===== src/rtl/icevga_fifo_reader.sv =====
// Drains an IDT7201-style async FIFO (-RD strobe, -EF watch) into a 2-entry valid/ready buffer.
// Optional ICEVGA_FIFO_STATS_EN adds a wrapping 16-bit rd_count of captured bytes.
module icevga_fifo_reader #(
    parameter int RD_LOW_CYCLES  = 8,
    parameter int RD_HIGH_CYCLES = 4
) (
    input  logic        clk,
    input  logic        disp_rst,
    output logic        fifo_rd,
    input  logic        fifo_ef,
    input  logic [7:0]  fifo_d,
    output logic [7:0]  out_data,
    output logic        out_valid,
    input  logic        out_ready,
    output logic        busy
`ifdef ICEVGA_FIFO_STATS_EN
    ,
    output logic [15:0] rd_count
`endif
);

    localparam int TMR_MAX = (RD_LOW_CYCLES > RD_HIGH_CYCLES) ? RD_LOW_CYCLES : RD_HIGH_CYCLES;
    localparam int TMR_W   = $clog2(TMR_MAX + 1);

    typedef enum logic [1:0] {
        IDLE,
        RD_LOW,
        RD_HIGH
    } state_t;

    state_t           state;
    logic [TMR_W-1:0] timer;
    logic             ef_meta;
    logic             ef_s;
    logic [1:0]       count;
    logic [7:0]       slot1;
    logic             capture;
    logic             pop;

    assign capture = (state == RD_LOW) && (timer == '0);
    assign pop     = out_valid && out_ready;

    // -EF is asynchronous to clk; reset forces it to read as empty
    always_ff @(posedge clk) begin
        if (!disp_rst) begin
            ef_meta <= 1'b0;
            ef_s    <= 1'b0;
        end else begin
            ef_meta <= fifo_ef;
            ef_s    <= ef_meta;
        end
    end

    always_ff @(posedge clk) begin
        if (!disp_rst) begin
            state   <= IDLE;
            timer   <= '0;
            fifo_rd <= 1'b1;
            busy    <= 1'b0;
        end else begin
            case (state)
                IDLE: begin
                    if (ef_s && (count < 2'd2)) begin
                        state   <= RD_LOW;
                        timer   <= TMR_W'(RD_LOW_CYCLES - 1);
                        fifo_rd <= 1'b0;
                        busy    <= 1'b1;
                    end
                end
                RD_LOW: begin
                    if (timer == '0) begin
                        state   <= RD_HIGH;
                        timer   <= TMR_W'(RD_HIGH_CYCLES - 1);
                        fifo_rd <= 1'b1;
                    end else begin
                        timer <= timer - 1'b1;
                    end
                end
                RD_HIGH: begin
                    if (timer == '0) begin
                        state <= IDLE;
                        busy  <= 1'b0;
                    end else begin
                        timer <= timer - 1'b1;
                    end
                end
                default: begin
                    state   <= IDLE;
                    fifo_rd <= 1'b1;
                    busy    <= 1'b0;
                end
            endcase
        end
    end

    // out_data is the head slot and slot1 the tail, so the head is always presented registered
    always_ff @(posedge clk) begin
        if (!disp_rst) begin
            count     <= 2'd0;
            out_valid <= 1'b0;
            out_data  <= 8'h00;
            slot1     <= 8'h00;
        end else begin
            case ({capture, pop})
                2'b10: begin
                    if (count == 2'd0) begin
                        out_data  <= fifo_d;
                        out_valid <= 1'b1;
                        count     <= 2'd1;
                    end else begin
                        slot1 <= fifo_d;
                        count <= 2'd2;
                    end
                end
                2'b01: begin
                    if (count == 2'd2) begin
                        out_data <= slot1;
                        count    <= 2'd1;
                    end else begin
                        out_valid <= 1'b0;
                        count     <= 2'd0;
                    end
                end
                2'b11: begin
                    if (count == 2'd2) begin
                        out_data <= slot1;
                        slot1    <= fifo_d;
                    end else begin
                        out_data <= fifo_d;
                    end
                end
                default: begin
                end
            endcase
        end
    end

`ifdef ICEVGA_FIFO_STATS_EN
    always_ff @(posedge clk) begin
        if (!disp_rst) begin
            rd_count <= 16'h0000;
        end else if (capture) begin
            rd_count <= rd_count + 16'd1;
        end
    end
`endif

endmodule


===== config.mk =====
export PLATFORM = ihp-sg13g2
export DESIGN_NAME = icevga_fifo_reader
export DESIGN_NICKNAME = d
export VERILOG_FILES = /design/src/rtl/icevga_fifo_reader.sv
export SDC_FILE = /design/constraint.sdc
export NUM_CORES = 1
export LEC_CHECK = 0
export BUFFER_PORTS_ARGS = -buffer_cell sg13g2_buf_2
export CORE_ASPECT_RATIO = 1.2
export CORE_MARGIN = 20
export CORE_UTILIZATION = 47
export CTS_BUF_LIST = sg13g2_buf_8
export CTS_CLUSTER_DIAMETER = 50
export DETAILED_ROUTE_END_ITERATION = 12
export HOLD_SLACK_MARGIN = 0.08
export PLACE_DENSITY_LB_ADDON = 0.05
export SLEW_MARGIN = 20
export SYNTH_ARGS = -nofsm -noshare
export SYNTH_HDL_FRONTEND = slang
export SYNTH_SLANG_ARGS = --single-unit

===== constraint.sdc =====
create_clock -name clk -period 1.69 [get_ports clk]
set_input_delay 0.169 -clock clk [delete_from_list [all_inputs] [get_ports clk]]
set_output_delay 0.169 -clock clk [all_outputs]
set_load 0.02 [all_outputs]

# Word level (Yosys, flattened, before mapping)

Cells that the tools add are included.

Bits in registers: 29
Output and inout port bits: 11
Input bits: 12
Word-level logic and storage cells: 73

Multiplexer cells: 27
Bitwise logic cells: 2
Order comparisons: 1
Eq/ne operators: 15
Add/sub/neg operators: 1
Reductions and logical operators: 17

Operators with widths:

| kind                                                 | count |
|---|---|
| 2-to-1 mux 8 bit                                     | 5 |
| case mux 8 bit (3 select lines)                      | 1 |
| AND reduction 3 bit                                  | 7 |
| != test 2 bit (second input constant)                | 8 |
| case mux 8 bit (2 select lines)                      | 1 |
| 2-to-1 mux 4 bit                                     | 3 |
| case mux 4 bit (3 select lines)                      | 1 |
| equality test 2 bit (second input constant)          | 4 |
| 2-to-1 mux 2 bit                                     | 4 |
| 2-to-1 mux 1 bit                                     | 7 |
| case mux 1 bit (3 select lines)                      | 2 |
| case mux 2 bit (3 select lines)                      | 1 |
| nonzero test 3 bit                                   | 2 |
| equality test 2 x 1 -> 1 bit (second input constant) | 2 |
| zero test 2 bit                                      | 2 |
| zero test 4 bit                                      | 1 |
| case mux 2 bit (2 select lines)                      | 1 |
| nonzero test 2 bit                                   | 2 |
| subtractor 4 x 1 -> 4 bit (second input constant)    | 1 |
| logical AND 1 bit                                    | 3 |
| < comparator 2 bit (second input constant)           | 1 |
| != test 2 x 1 -> 1 bit (second input constant)       | 1 |
| NOT 1 bit                                            | 2 |
| case mux 1 bit (2 select lines)                      | 1 |

# Longest topological paths before layout

Gate-level depths: netlist of run 1.

Depth after elaboration: 5
Gate-level depth with buffers: 8
Mapped depth without buffers: 5

# Worst setup path after synthesis of run 1

No wires, ideal clock.

Path kind: register to register
From: register state[1]
To: register slot1[0]
Setup slack: 0.588 ns
Buffers on the path: 2
Arrival time: 0.985 ns
Data required time: 1.573 ns
Stages on the path, launching flop included: 8
Path through: dfrbpq_1 > buf_8 > nor4_2 > nand2_2 > nand2b_1 > buf_4 > mux2_1 > and2_1

Cells in the longest elaborated chain, start to end: 5
Elaborated cells on any way between the ends: 9

Ends and longest elaborated chain:

| element                                                                     | RTL line | RTL |
|---|---|---|
| start, declared                                                             | 31       | `state_t state;` |
| start signal, assigned                                                      | 56       | `state <= IDLE;` |
| start signal, assigned                                                      | 64       | `state <= RD_LOW;` |
| start signal, assigned                                                      | 72       | `state <= RD_HIGH;` |
| equality test 2 x 1 -> 1 bit (*)                                            | 40       | `assign capture = (state == RD_LOW) && (timer == '0);` |
| logical AND 1 bit (*)                                                       | 40       |  |
| equality test 2 bit                                                         | 104      | `case ({capture, pop})` |
| != test 2 bit (no source line) / nonzero test 2 bit (equally long branches) | --       |  |
| AND reduction 3 bit (no source line)                                        | --       |  |
| end signal, assigned                                                        | 111      | `slot1 <= fifo_d;` |
| end signal, assigned                                                        | 127      | `slot1 <= fifo_d;` |
| end, declared                                                               | 36       | `logic [7:0] slot1;` |

Every way passes the cells marked *; elsewhere a longest branch is shown, timed or not.
A chain may end at the register's enable or synchronous reset.

# Worst setup path in the final report of run 1

Same ends and word-level chain as after synthesis.

==> results of run 1 <==
==> power by group through the flow <==
stage | Clock, mW | Sequential, mW | Combinational [mW]
floorplan | 0 | 0.981 | 0.0805
global placement | 0 | 0.977 | 0.115
detailed placement | 0 | 0.978 | 0.119
CTS | 0.604 | 0.971 | 0.119
global route | 0.633 | 0.973 | 0.135
finish | 0.590 | 0.971 | 0.120
==> flip-flops by register name (all words and copies together), names as in the netlist, 2 cells and up <==
signal    flops
out_data      8
slot1         8
timer         4
count         2
state         2
==> cell families after synthesis <==
logic type             share of synthesized area [%]
AO/OA/AOI/OAI                                   19.2
XOR/XNOR                                        1.04
buffers and inverters                           5.74
flip-flops                                      51.1
multiplexers                                    5.22
other                                          0.261
AND/OR/NAND/NOR                                 17.4
==> layer usage <==
layer	share of wire [%]	track usage (%)
Metal3	48	8.82
Metal5	0	0
Metal4	3.7	0.174
Metal2	48	11.9
==> area by class of cell <==
cell class	count	area (sq um)	area share (%)
Clock buffer	9	212	6.34
Clock inverter	3	16.3	0.488
Inverter	5	27.2	0.813
Multi-Input combinational cell	118	1190	35.6
Sequential cell	29	1420	42.5
Tie cell	29	210	6.29
Timing Repair Buffer	31	267	7.97
==> cell usage in the layout, fill, tap and decap left out, drive strengths merged, types with 3 or more instances in the layout <==
| master | n |
|---|---|
| nand2b | 5 |
| nor3 | 3 |
| a21oi | 17 |
| nor2 | 12 |
| dfrbpq | 29 |
| o21ai | 22 |
| tiehi | 29 |
| a22oi | 3 |
| nand2 | 12 |
| mux2 | 8 |
| buf | 40 |
| and2 | 11 |
| inv | 8 |
| a21o | 7 |
| nor2b | 4 |
| a221oi | 4 |
==> worst paths after layout <==
path                          from                     to  slack (ns)
max          state[1]$_SDFFE_PN0P_  slot1[0]$_SDFFE_PN0P_        0.26
min                        fifo_ef     ef_meta$_SDFF_PN0_        0.16
max reg2reg  state[1]$_SDFFE_PN0P_  slot1[0]$_SDFFE_PN0P_        0.26
min reg2reg     ef_meta$_SDFF_PN0_        ef_s$_SDFF_PN0_        0.26
==> through the flow <==
| stage | hold WS (ns) | std cells |
|---|---|---|
| global route | 0.157 | 224 |
| CTS | 0.153 | 224 |
| global placement | 0.253 | 212 |
| detailed placement | 0.256 | 212 |
| finish | 0.158 | 224 |
| floorplan | 0.249 | 193 |
==> cell usage after synthesis (2+ instances only) <==
master / count / area (sq um)
buf_1: 6 / 43.5
buf_8: 2 / 47.2
nor3_1: 3 / 27.2
nor2_1: 12 / 87.1
dfrbpq_1: 29 / 1420
a21oi_1: 17 / 154
mux2_1: 8 / 145
inv_1: 5 / 27.2
a21o_1: 7 / 88.9
and2_1: 11 / 99.8
a221oi_1: 4 / 58.1
nand2_1: 11 / 79.8
nor2b_1: 4 / 36.3
o21ai_1: 22 / 200
nand2b_1: 5 / 45.4
buf_2: 3 / 27.2
nand3_1: 2 / 18.1
a22oi_1: 3 / 32.5
and3_1: 2 / 25.4
xnor2_1: 2 / 29.0
==> out/metrics.csv, run 1 <==
stage,metric,value,unit
critical_path,r2r_cells,5,
critical_path,path_buf_inv,0,
clocking,postCtsSetupBuffers,0,
clocking,cts.sinks,29,
critical_path,arrival,1.48,ns
clocking,clockBufferDepth,2,
critical_path,cp-start-kind,flip-flop,
pwr,power.total,1.68,mW
cells_and_area,final_layout_size_suffix_gt1_share,15.2,%
global_route,grt_pass1_vias,1309,
pwr,switching_power,279,uW
critical_path,end_kind,flip-flop,
floorplan,taps,0,
routing,wl,4690,microns
clocking,cts_resized,0,
routing,metal2_length,2270,microns
clocking,cts_inserted_buffers,9,
sta,report.final.slew_viol_count,0,
routing,drt_iter0_drc,97,
clocking,clk_pin_slew_worst_paths,0.02,ns
cells_and_area,diodes,0,
placed_design,hpwl,3570,microns
sta,grt_setup_unrepaired,false,
yosys,synth-seq-cells,29,
routing,antenna_left,0,
sta,min_period_over_period,84.6,%
sta,final-setup-viol-count,0,
clocking,h-tree-depth,3,
floorplan,core,0.00552,sq mm
yosys,ys.warnings.count,1,
hold_path,hp-class,in2reg,
placed_design,io_buffers,22,
sta,worstMarginPinSlew,0.362,ns
critical_path,cp_max_fo,8,
floorplan,start_util,50.3,%
pwr,p_seq_share,57.8,%
global_route,grt_pass1_wl,7650,microns
routing,dr.pass1.iters,4,
yosys,syn_avg_cell_area,16.8,sq um
placed_design,pre_cts_slack,0.269,ns
clocking,cts-root-buf,buf_8,
placed_design,placed_area,0.00312,sq mm
yosys,syn_inst,165,
routing,wl_per_cell,20.9,microns
pwr,pwr_density_cell,502,mW/mm^2
sta,drv_fanout,0,
critical_path,critPathMaxStageDelay,0.33,ns
cells_and_area,nFillCells,307,
routing,wl_metal3,2240,microns
floorplan,core.rowCount,21,
clocking,hold_buffers,0,
yosys,synth_ff_type,dfrbpq_1,
clocking,clk_latency,0.16,ns
cells_and_area,fin_util,60.6,%
cells_and_area,final_nets,235,
floorplan,dieArea,0.0137,sq mm
pwr,peakVddDrop,2020,uV
floorplan,io_pins,23,
floorplan,fp.dieH,124,microns
routing,wl_metal4,174,microns
pwr,p_int,1.40,mW
sta,fin_setup_tns,0,ns
sta,fin_skew,0.00170,ns
hold_path,whs_path_depth,2,
critical_path,path_delay_family,simple AND/OR/NAND/NOR gates,
global_route,antenna_found_initial,0,
routing,route.vias.total,1270,
global_route,grt_max_degree,9,
yosys,ys_seq_area_share,51.1,%
sta,max_slew_margin,85.6,%
critical_path,path_cells,nor4_2 -> nand2_2 -> nand2b_1 -> mux2_1 -> and2_1,
pwr,pwr-share-comb,7.2,%
critical_path,cp_slowest_cell,nand2b_1,
sta,fin_crit,1.43,ns
floorplan,die_w,110,microns
sta,worst_slack,0.261,ns
sta,fmax,700,MHz
critical_path,critical_path_class,reg2reg,
cells_and_area,area_delta_synth_final,20.4,%
yosys,yosys.cell_types.count,27,
yosys,post_synth_instance_area,0.00278,sq mm
pwr,clkPwrFrac,35.1,%
sta,hold_viol,0,
cells_and_area,final_area,0.00335,sq mm
critical_path,cp.required,1.74,ns
routing,via_per_inst,5.67,
clocking,cts_tree,done,
pwr,netSwitchingFraction,16.6,%
flow_run,maxCapViolations,0,
run_status,status,"finished, final reports clean",
critical_path,cp_num_cells,5,
global_route,overflow,0,
pwr,leakage,151,nW
routing,drc_errors,0,
global_route,grt_usage,5.12,%
placed_design,gp_congestion,0.483,
Note: power is estimated with default switching activity, not from simulation.
==> run 2: changes to the inputs <==
Clock period 1.69 ns to 1.2 ns, I/O delays scaled along.
==> run 2 against run 1 <==
Clock skew hardly changed. Register-to-register slack worse by 0.20 ns. Sequential cell count stayed put. Highest routed layer unchanged. First-iteration DRC count decreased by 20%.
==> out/metrics.csv, run 2 (synthesis gave the netlist of run 1 again) <==
stage,metric,value,unit
clocking,h-tree-depth,3,
critical_path,critical_path_class,reg2reg,
placed_design,hpwl,3540,microns
sta,min_period_over_period,94.9,%
critical_path,critPathMaxStageDelay,0.22,ns
clocking,clk_pin_slew_worst_paths,0.02,ns
global_route,grt_pass1_vias,1343,
run_status,status,"finished, final reports clean",
sta,fmax,878,MHz
clocking,cts_resized,0,
cells_and_area,final_common_cell,tiehi,
global_route,grt_max_degree,9,
critical_path,cp_slowest_cell,nor4_2,
pwr,leakage,149,nW
floorplan,fp.dieH,124,microns
routing,route.vias.total,1303,
pwr,peakVddDrop,6140,uV
cells_and_area,final_nets,242,
critical_path,r2r_start,timer[3]$_SDFFE_PN0P_,
clocking,cts_inserted_buffers,9,
sta,fin_skew,0.00199,ns
hold_path,holdPathEnd,ef_meta$_SDFF_PN0_,
critical_path,path_delay_family,simple AND/OR/NAND/NOR gates,
cells_and_area,diodes,0,
pwr,pwr_density_cell,696,mW/mm^2
sta,hold_viol,0,
critical_path,rr_endpoint,out_data[7]$_SDFFE_PN0P_,
pwr,switching_power,401,uW
routing,via_per_inst,5.64,
global_route,grt_pass1_wl,7390,microns
critical_path,cp_max_fo,8,
routing,antenna_left,0,
routing,dr.pass1.iters,4,
critical_path,end_kind,flip-flop,
hold_path,whs_path_depth,2,
floorplan,start_util,50.3,%
sta,final-setup-viol-count,0,
critical_path,cp.required,1.23,ns
sta,max_slew_margin,91.4,%
pwr,power.total,2.38,mW
pwr,p_seq_share,57.4,%
cells_and_area,nFillCells,294,
cells_and_area,multi_input_area,0.00121,sq mm
critical_path,arrival,1.17,ns
placed_design,placed_area,0.00317,sq mm
critical_path,r2r_cells,6,
cells_and_area,fin_util,61.8,%
clocking,clockBufferDepth,2,
cells_and_area,area_delta_synth_final,22.9,%
sta,worstMarginPinSlew,0.215,ns
pwr,clkPwrFrac,35.1,%
clocking,cts-root-buf,buf_8,
floorplan,dieArea,0.0137,sq mm
critical_path,cp_num_cells,6,
sta,grt_setup_unrepaired,true,
routing,wl,4730,microns
clocking,clk_latency,0.17,ns
routing,wl_per_cell,20.5,microns
global_route,grt_usage,4.99,%
floorplan,core.rowCount,21,
floorplan,taps,0,
routing,maxUsedRoutingLayer,Metal4,
clocking,cts.sinks,29,
cells_and_area,final_cell_mix,"tiehi, dfrbpq_1, buf_2",
sta,drv_fanout,0,
placed_design,gp_congestion,0.477,
critical_path,cp-start-kind,flip-flop,
placed_design,pre_cts_slack,0.0307,ns
critical_path,reg2reg_slack,0.06,ns
clocking,cts_tree,done,
placed_design,io_buffers,22,
routing,wl_metal3,2220,microns
global_route,overflow,0,
cells_and_area,final_area,0.00342,sq mm
floorplan,core,0.00552,sq mm
critical_path,path_buf_inv,1,
global_route,antenna_found_initial,0,
routing,drt_iter0_drc,78,
routing,metal2_length,2450,microns
hold_path,hold_start,fifo_ef,
critical_path,path_cells,nor4_2 -> nand3b_1 -> buf_2 -> a21o_1 -> o21ai_1 -> a21oi_1,
routing,drc_errors,0,
sta,worst_slack,0.0613,ns
clocking,hold_buffers,0,
pwr,netSwitchingFraction,16.9,%
pwr,p_int,1.98,mW
floorplan,io_pins,23,
hold_path,hp-class,in2reg,
cells_and_area,final_layout_size_suffix_gt1_share,16.9,%
routing,wl_metal4,52,microns
flow_run,maxCapViolations,0,
sta,fin_setup_tns,0,ns
pwr,pwr-share-comb,7.5,%
sta,report.final.slew_viol_count,0,
sta,fin_crit,1.14,ns
floorplan,die_w,110,microns
cells_and_area,regArea,0.00142,sq mm
cells_and_area,reg_top3,"out_data: 8 flops, slot1: 8 flops, timer: 4 flops",
clocking,postCtsSetupBuffers,0,
-- run 2: cell types whose count changed in the layout (fill, tap and decap cells not counted) --
cell,delta
dfrbpq_2,+1
nor2b_1,-1
nor4_1,-1
buf_1,+5
dfrbpq_1,-1
buf_2,+2
nor2b_2,+1
nor4_2,+1
-- run 2: per-stage QoR --
step	std cells	hold WS, ns
floorplan	193	0.211
global placement	219	0.254
detailed placement	219	0.258
CTS	231	0.100
global route	231	0.0970
finish	231	0.106
-- run 2: power groups by stage --
| stage | Combinational [mW] | Clock, mW | Sequential [mW] |
|---|---|---|---|
| floorplan | 0.113 | 0 | 1.38 |
| finish | 0.179 | 0.836 | 1.37 |
| global placement | 0.170 | 0 | 1.37 |
| detailed placement | 0.172 | 0 | 1.37 |
| global route | 0.198 | 0.886 | 1.37 |
| CTS | 0.173 | 0.850 | 1.36 |
-- run 2: how the worst max path moves through the flow --
stage,startpoint,endpoint,slack [ns]
floorplan,state[1]$_SDFFE_PN0P_,slot1[0]$_SDFFE_PN0P_,0.1
global placement,timer[3]$_SDFFE_PN0P_,out_data[7]$_SDFFE_PN0P_,0.09
detailed placement,timer[3]$_SDFFE_PN0P_,out_data[7]$_SDFFE_PN0P_,0.03
CTS,timer[3]$_SDFFE_PN0P_,out_data[7]$_SDFFE_PN0P_,0.02
global route,timer[2]$_SDFFE_PN0P_,out_data[7]$_SDFFE_PN0P_,-0.02
finish,timer[3]$_SDFFE_PN0P_,out_data[7]$_SDFFE_PN0P_,0.06
-- run 2: routing by layer --
| metal | track usage (%) | vias up |
|---|---|---|
| Metal1 | - | 696 |
| Metal2 | 12.1 | 591 |
| Metal3 | 8.34 | 16 |
| Metal4 | 0 | 0 |
| Metal5 | 0 | - |
-- run 2: layout make-up --
cell class	instances	share of cell area, %
Clock buffer	9	6.21
Sequential cell	29	41.6
Timing Repair Buffer	38	9.40
Clock inverter	3	0.478
Inverter	5	0.797
Tie cell	29	6.16
Multi-Input combinational cell	118	35.3
==> run 3: changes to the inputs <==
Settings changed: ABC_AREA set to 1.
Clock period 1.2 ns to 0.96 ns, I/O delays scaled along.
==> run 3 against run 2 <==
The flow now finishes with violations (negative setup slack). Sequential share of layout area decreased by 7.7 points. Clock-buffer cell count unchanged. Hold slack improved by 0.0062 ns. Critical path type unchanged. Largest cell class is now multi-input gates. Largest power group unchanged.
==> out/metrics.csv, run 3 <==
stage,metric,value,unit
clocking,clk_latency,0.17,ns
clocking,cts-root-buf,buf_8,
critical_path,path_buf_inv,1,
routing,wl,5630,microns
clocking,cts_inserted_buffers,9,
yosys,syn_inst,200,
critical_path,cp.required,1.00,ns
placed_design,gp_congestion,0.477,
clocking,clk_pin_slew_worst_paths,0.03,ns
yosys,synth-seq-cells,29,
cells_and_area,final_nets,329,
sta,report.final.slew_viol_count,0,
cells_and_area,multi_input_area,0.00148,sq mm
yosys,ys_seq_area_share,48.7,%
cells_and_area,reg_top3,"out_data: 8 flops, slot1: 8 flops, timer: 4 flops",
floorplan,fp.dieH,126,microns
critical_path,reg2reg_slack,-0.10,ns
global_route,antenna_found_initial,0,
placed_design,hpwl,3940,microns
sta,worstMarginPinSlew,0.195,ns
pwr,pwr_density_cell,1280,mW/mm^2
critical_path,path_delay_family,simple AND/OR/NAND/NOR gates,
clocking,clockBufferDepth,2,
yosys,synth_compound_area_share,4.91,%
placed_design,placed_area,0.00359,sq mm
routing,antenna_left,0,
floorplan,core,0.00595,sq mm
yosys,yosys.cell_types.count,24,
yosys,synth_most_common_cell,nand2_1,
sta,hold_viol,0,
pwr,peakVddDrop,9870,uV
yosys,synth_mux_area_share,0,%
sta,fmax,941,MHz
yosys,synth_comb_area_leader,simple AND/OR/NAND/NOR gates,
cells_and_area,final_layout_size_suffix_gt1_share,31.1,%
floorplan,die_w,112,microns
sta,drv_fanout,0,
yosys,post_synth_instance_area,0.00292,sq mm
floorplan,dieArea,0.0141,sq mm
clocking,h-tree-depth,3,
hold_path,hp-class,in2reg,
placed_design,pre_cts_slack,-0.159,ns
routing,drt_iter0_drc,69,
yosys,synth_area_leaders,"dfrbpq_1, nand2_1, nor2_1",
floorplan,start_util,49.0,%
clocking,cts.sinks,29,
pwr,leakage,135,nW
cells_and_area,final_common_cell,buf_1,
yosys,yosys.area.top_type,dfrbpq_1,
run_status,status,"finished, violations left",
cells_and_area,nFillCells,298,
critical_path,cp_slowest_cell,dfrbpq_2,
yosys,synthSimpleGateAreaFrac,39.9,%
floorplan,io_pins,23,
critical_path,critical_path_class,reg2reg,
global_route,overflow,0,
critical_path,arrival,1.11,ns
floorplan,core.rowCount,22,
critical_path,critPathMaxStageDelay,0.19,ns
cells_and_area,final_cell_mix,"buf_1, nand2_1, tiehi, buf_2, dfrbpq_1",
cells_and_area,final_area,0.00421,sq mm
run_status,violations,negative setup slack,
clocking,cts_tree,done,
global_route,grt_max_degree,9,
yosys,syn_avg_cell_area,14.6,sq um
cells_and_area,area_delta_synth_final,44.2,%
cells_and_area,regArea,0.00143,sq mm
critical_path,cp_max_fo,8,
pwr,power.total,5.38,mW
critical_path,critPathMostFrequentCell,nor2_2,
routing,dr.pass1.iters,4,
floorplan,taps,0,
yosys,synth_ff_type,dfrbpq_1,
sta,max_slew_margin,92.2,%
sta,grt_setup_unrepaired,true,
routing,drc_errors,0,
yosys,ys_top_cells_by_count,"nand2_1, dfrbpq_1, nor2_1",
sta,min_period_over_period,111,%
critical_path,end_kind,flip-flop,
sta,fin_crit,1.06,ns
critical_path,cp-start-kind,flip-flop,
routing,wl_per_cell,17.5,microns
flow_run,maxCapViolations,0,
global_route,grt_pass1_vias,1655,
critical_path,path_cells,nor2_2 -> nand3_1 -> buf_4 -> nor2_2 -> nor2b_2 -> nand2b_2 -> nand2b_1 -> nand2_1 -> nor2_1,
cells_and_area,diodes,0,
routing,route.vias.total,1574,
sta,worst_slack,-0.102,ns
global_route,grt_pass1_wl,8930,microns
placed_design,io_buffers,22,
routing,via_per_inst,4.89,
yosys,ys.warnings.count,1,
yosys,synthXorXnorAreaFrac,0.996,%
global_route,grt_usage,5.87,%
yosys,synth_top_area_share,48.7,%
sta,final-setup-viol-count,24,
sta,fin_skew,0.00480,ns
## run 3: through the flow
step                hold slack (ns)  utilization, %  instances  setup TNS, ns
global placement              0.248            60.3        286          -1.54
floorplan                     0.179               -        228          -1.44
finish                        0.113            70.7        322          -1.69
CTS                           0.107            67.6        316          -1.47
detailed placement            0.248            60.3        286          -2.25
global route                  0.106            70.7        322          -3.43
## run 3: repair_timing
| item | CTS | global route |
|---|---|---|
| hold buffers | 1 | 0 |
| setup endpoints to repair | 25 | 26 |
| pin swaps | 15 | 9 |
| hold endpoints to repair | 1 | 0 |
| resized for setup | 17 | 28 |
| setup buffers | 14 | 8 |
| cloned | 0 | 0 |
## run 3: final timing paths
check,start,end,cells past startpoint
min reg2reg,ef_meta$_SDFF_PN0_,ef_s$_SDFF_PN0_,2
max,timer[1]$_SDFFE_PN0P_,out_data[4]$_SDFFE_PN0P_,9
max reg2reg,timer[1]$_SDFFE_PN0P_,out_data[4]$_SDFFE_PN0P_,9
min,fifo_d[1],slot1[1]$_SDFFE_PN0P_,3
## run 3: cell families (layout without fill, tap and decap cells)
kind of cell           count (synthesis)  in the layout
AO/OA/AOI/OAI                         15             15
buffers and inverters                 17            111
AND/OR/NAND/NOR                      136            136
other                                  1             29
XOR/XNOR                               2              2
flip-flops                            29             29
## run 3: layer usage
metal / wire length [microns] / up-vias / track usage [%]
Metal5: 1 / - / 0
Metal3: 2290 / 41 / 9.13
Metal4: 199 / 2 / 0.313
Metal2: 3130 / 664 / 14.8
Metal1: - / 867 / -
## run 3: power breakdown
group	total [mW]	switching, mW	internal (mW)
sequential	2.21	0.106	2.10
combinational	2.08	1.05	1.03
clock	1.09	0.386	0.708
## run 3: cell type report
class                           count  area share [%]
Tie cell                           29            5.00
Clock inverter                      7           0.906
Clock buffer                        9            5.05
Timing Repair Buffer               84            18.4
Sequential cell                    29            33.9
Inverter                           11            1.55
Multi-Input combinational cell    153            35.2
## run 3: worst reg2reg max path, delay by kind of cell (launching register included)
family | cells | stage delay [ns]
flops | 1 | 0.19
simple gates | 8 | 0.67
buf+inv | 1 | 0.11
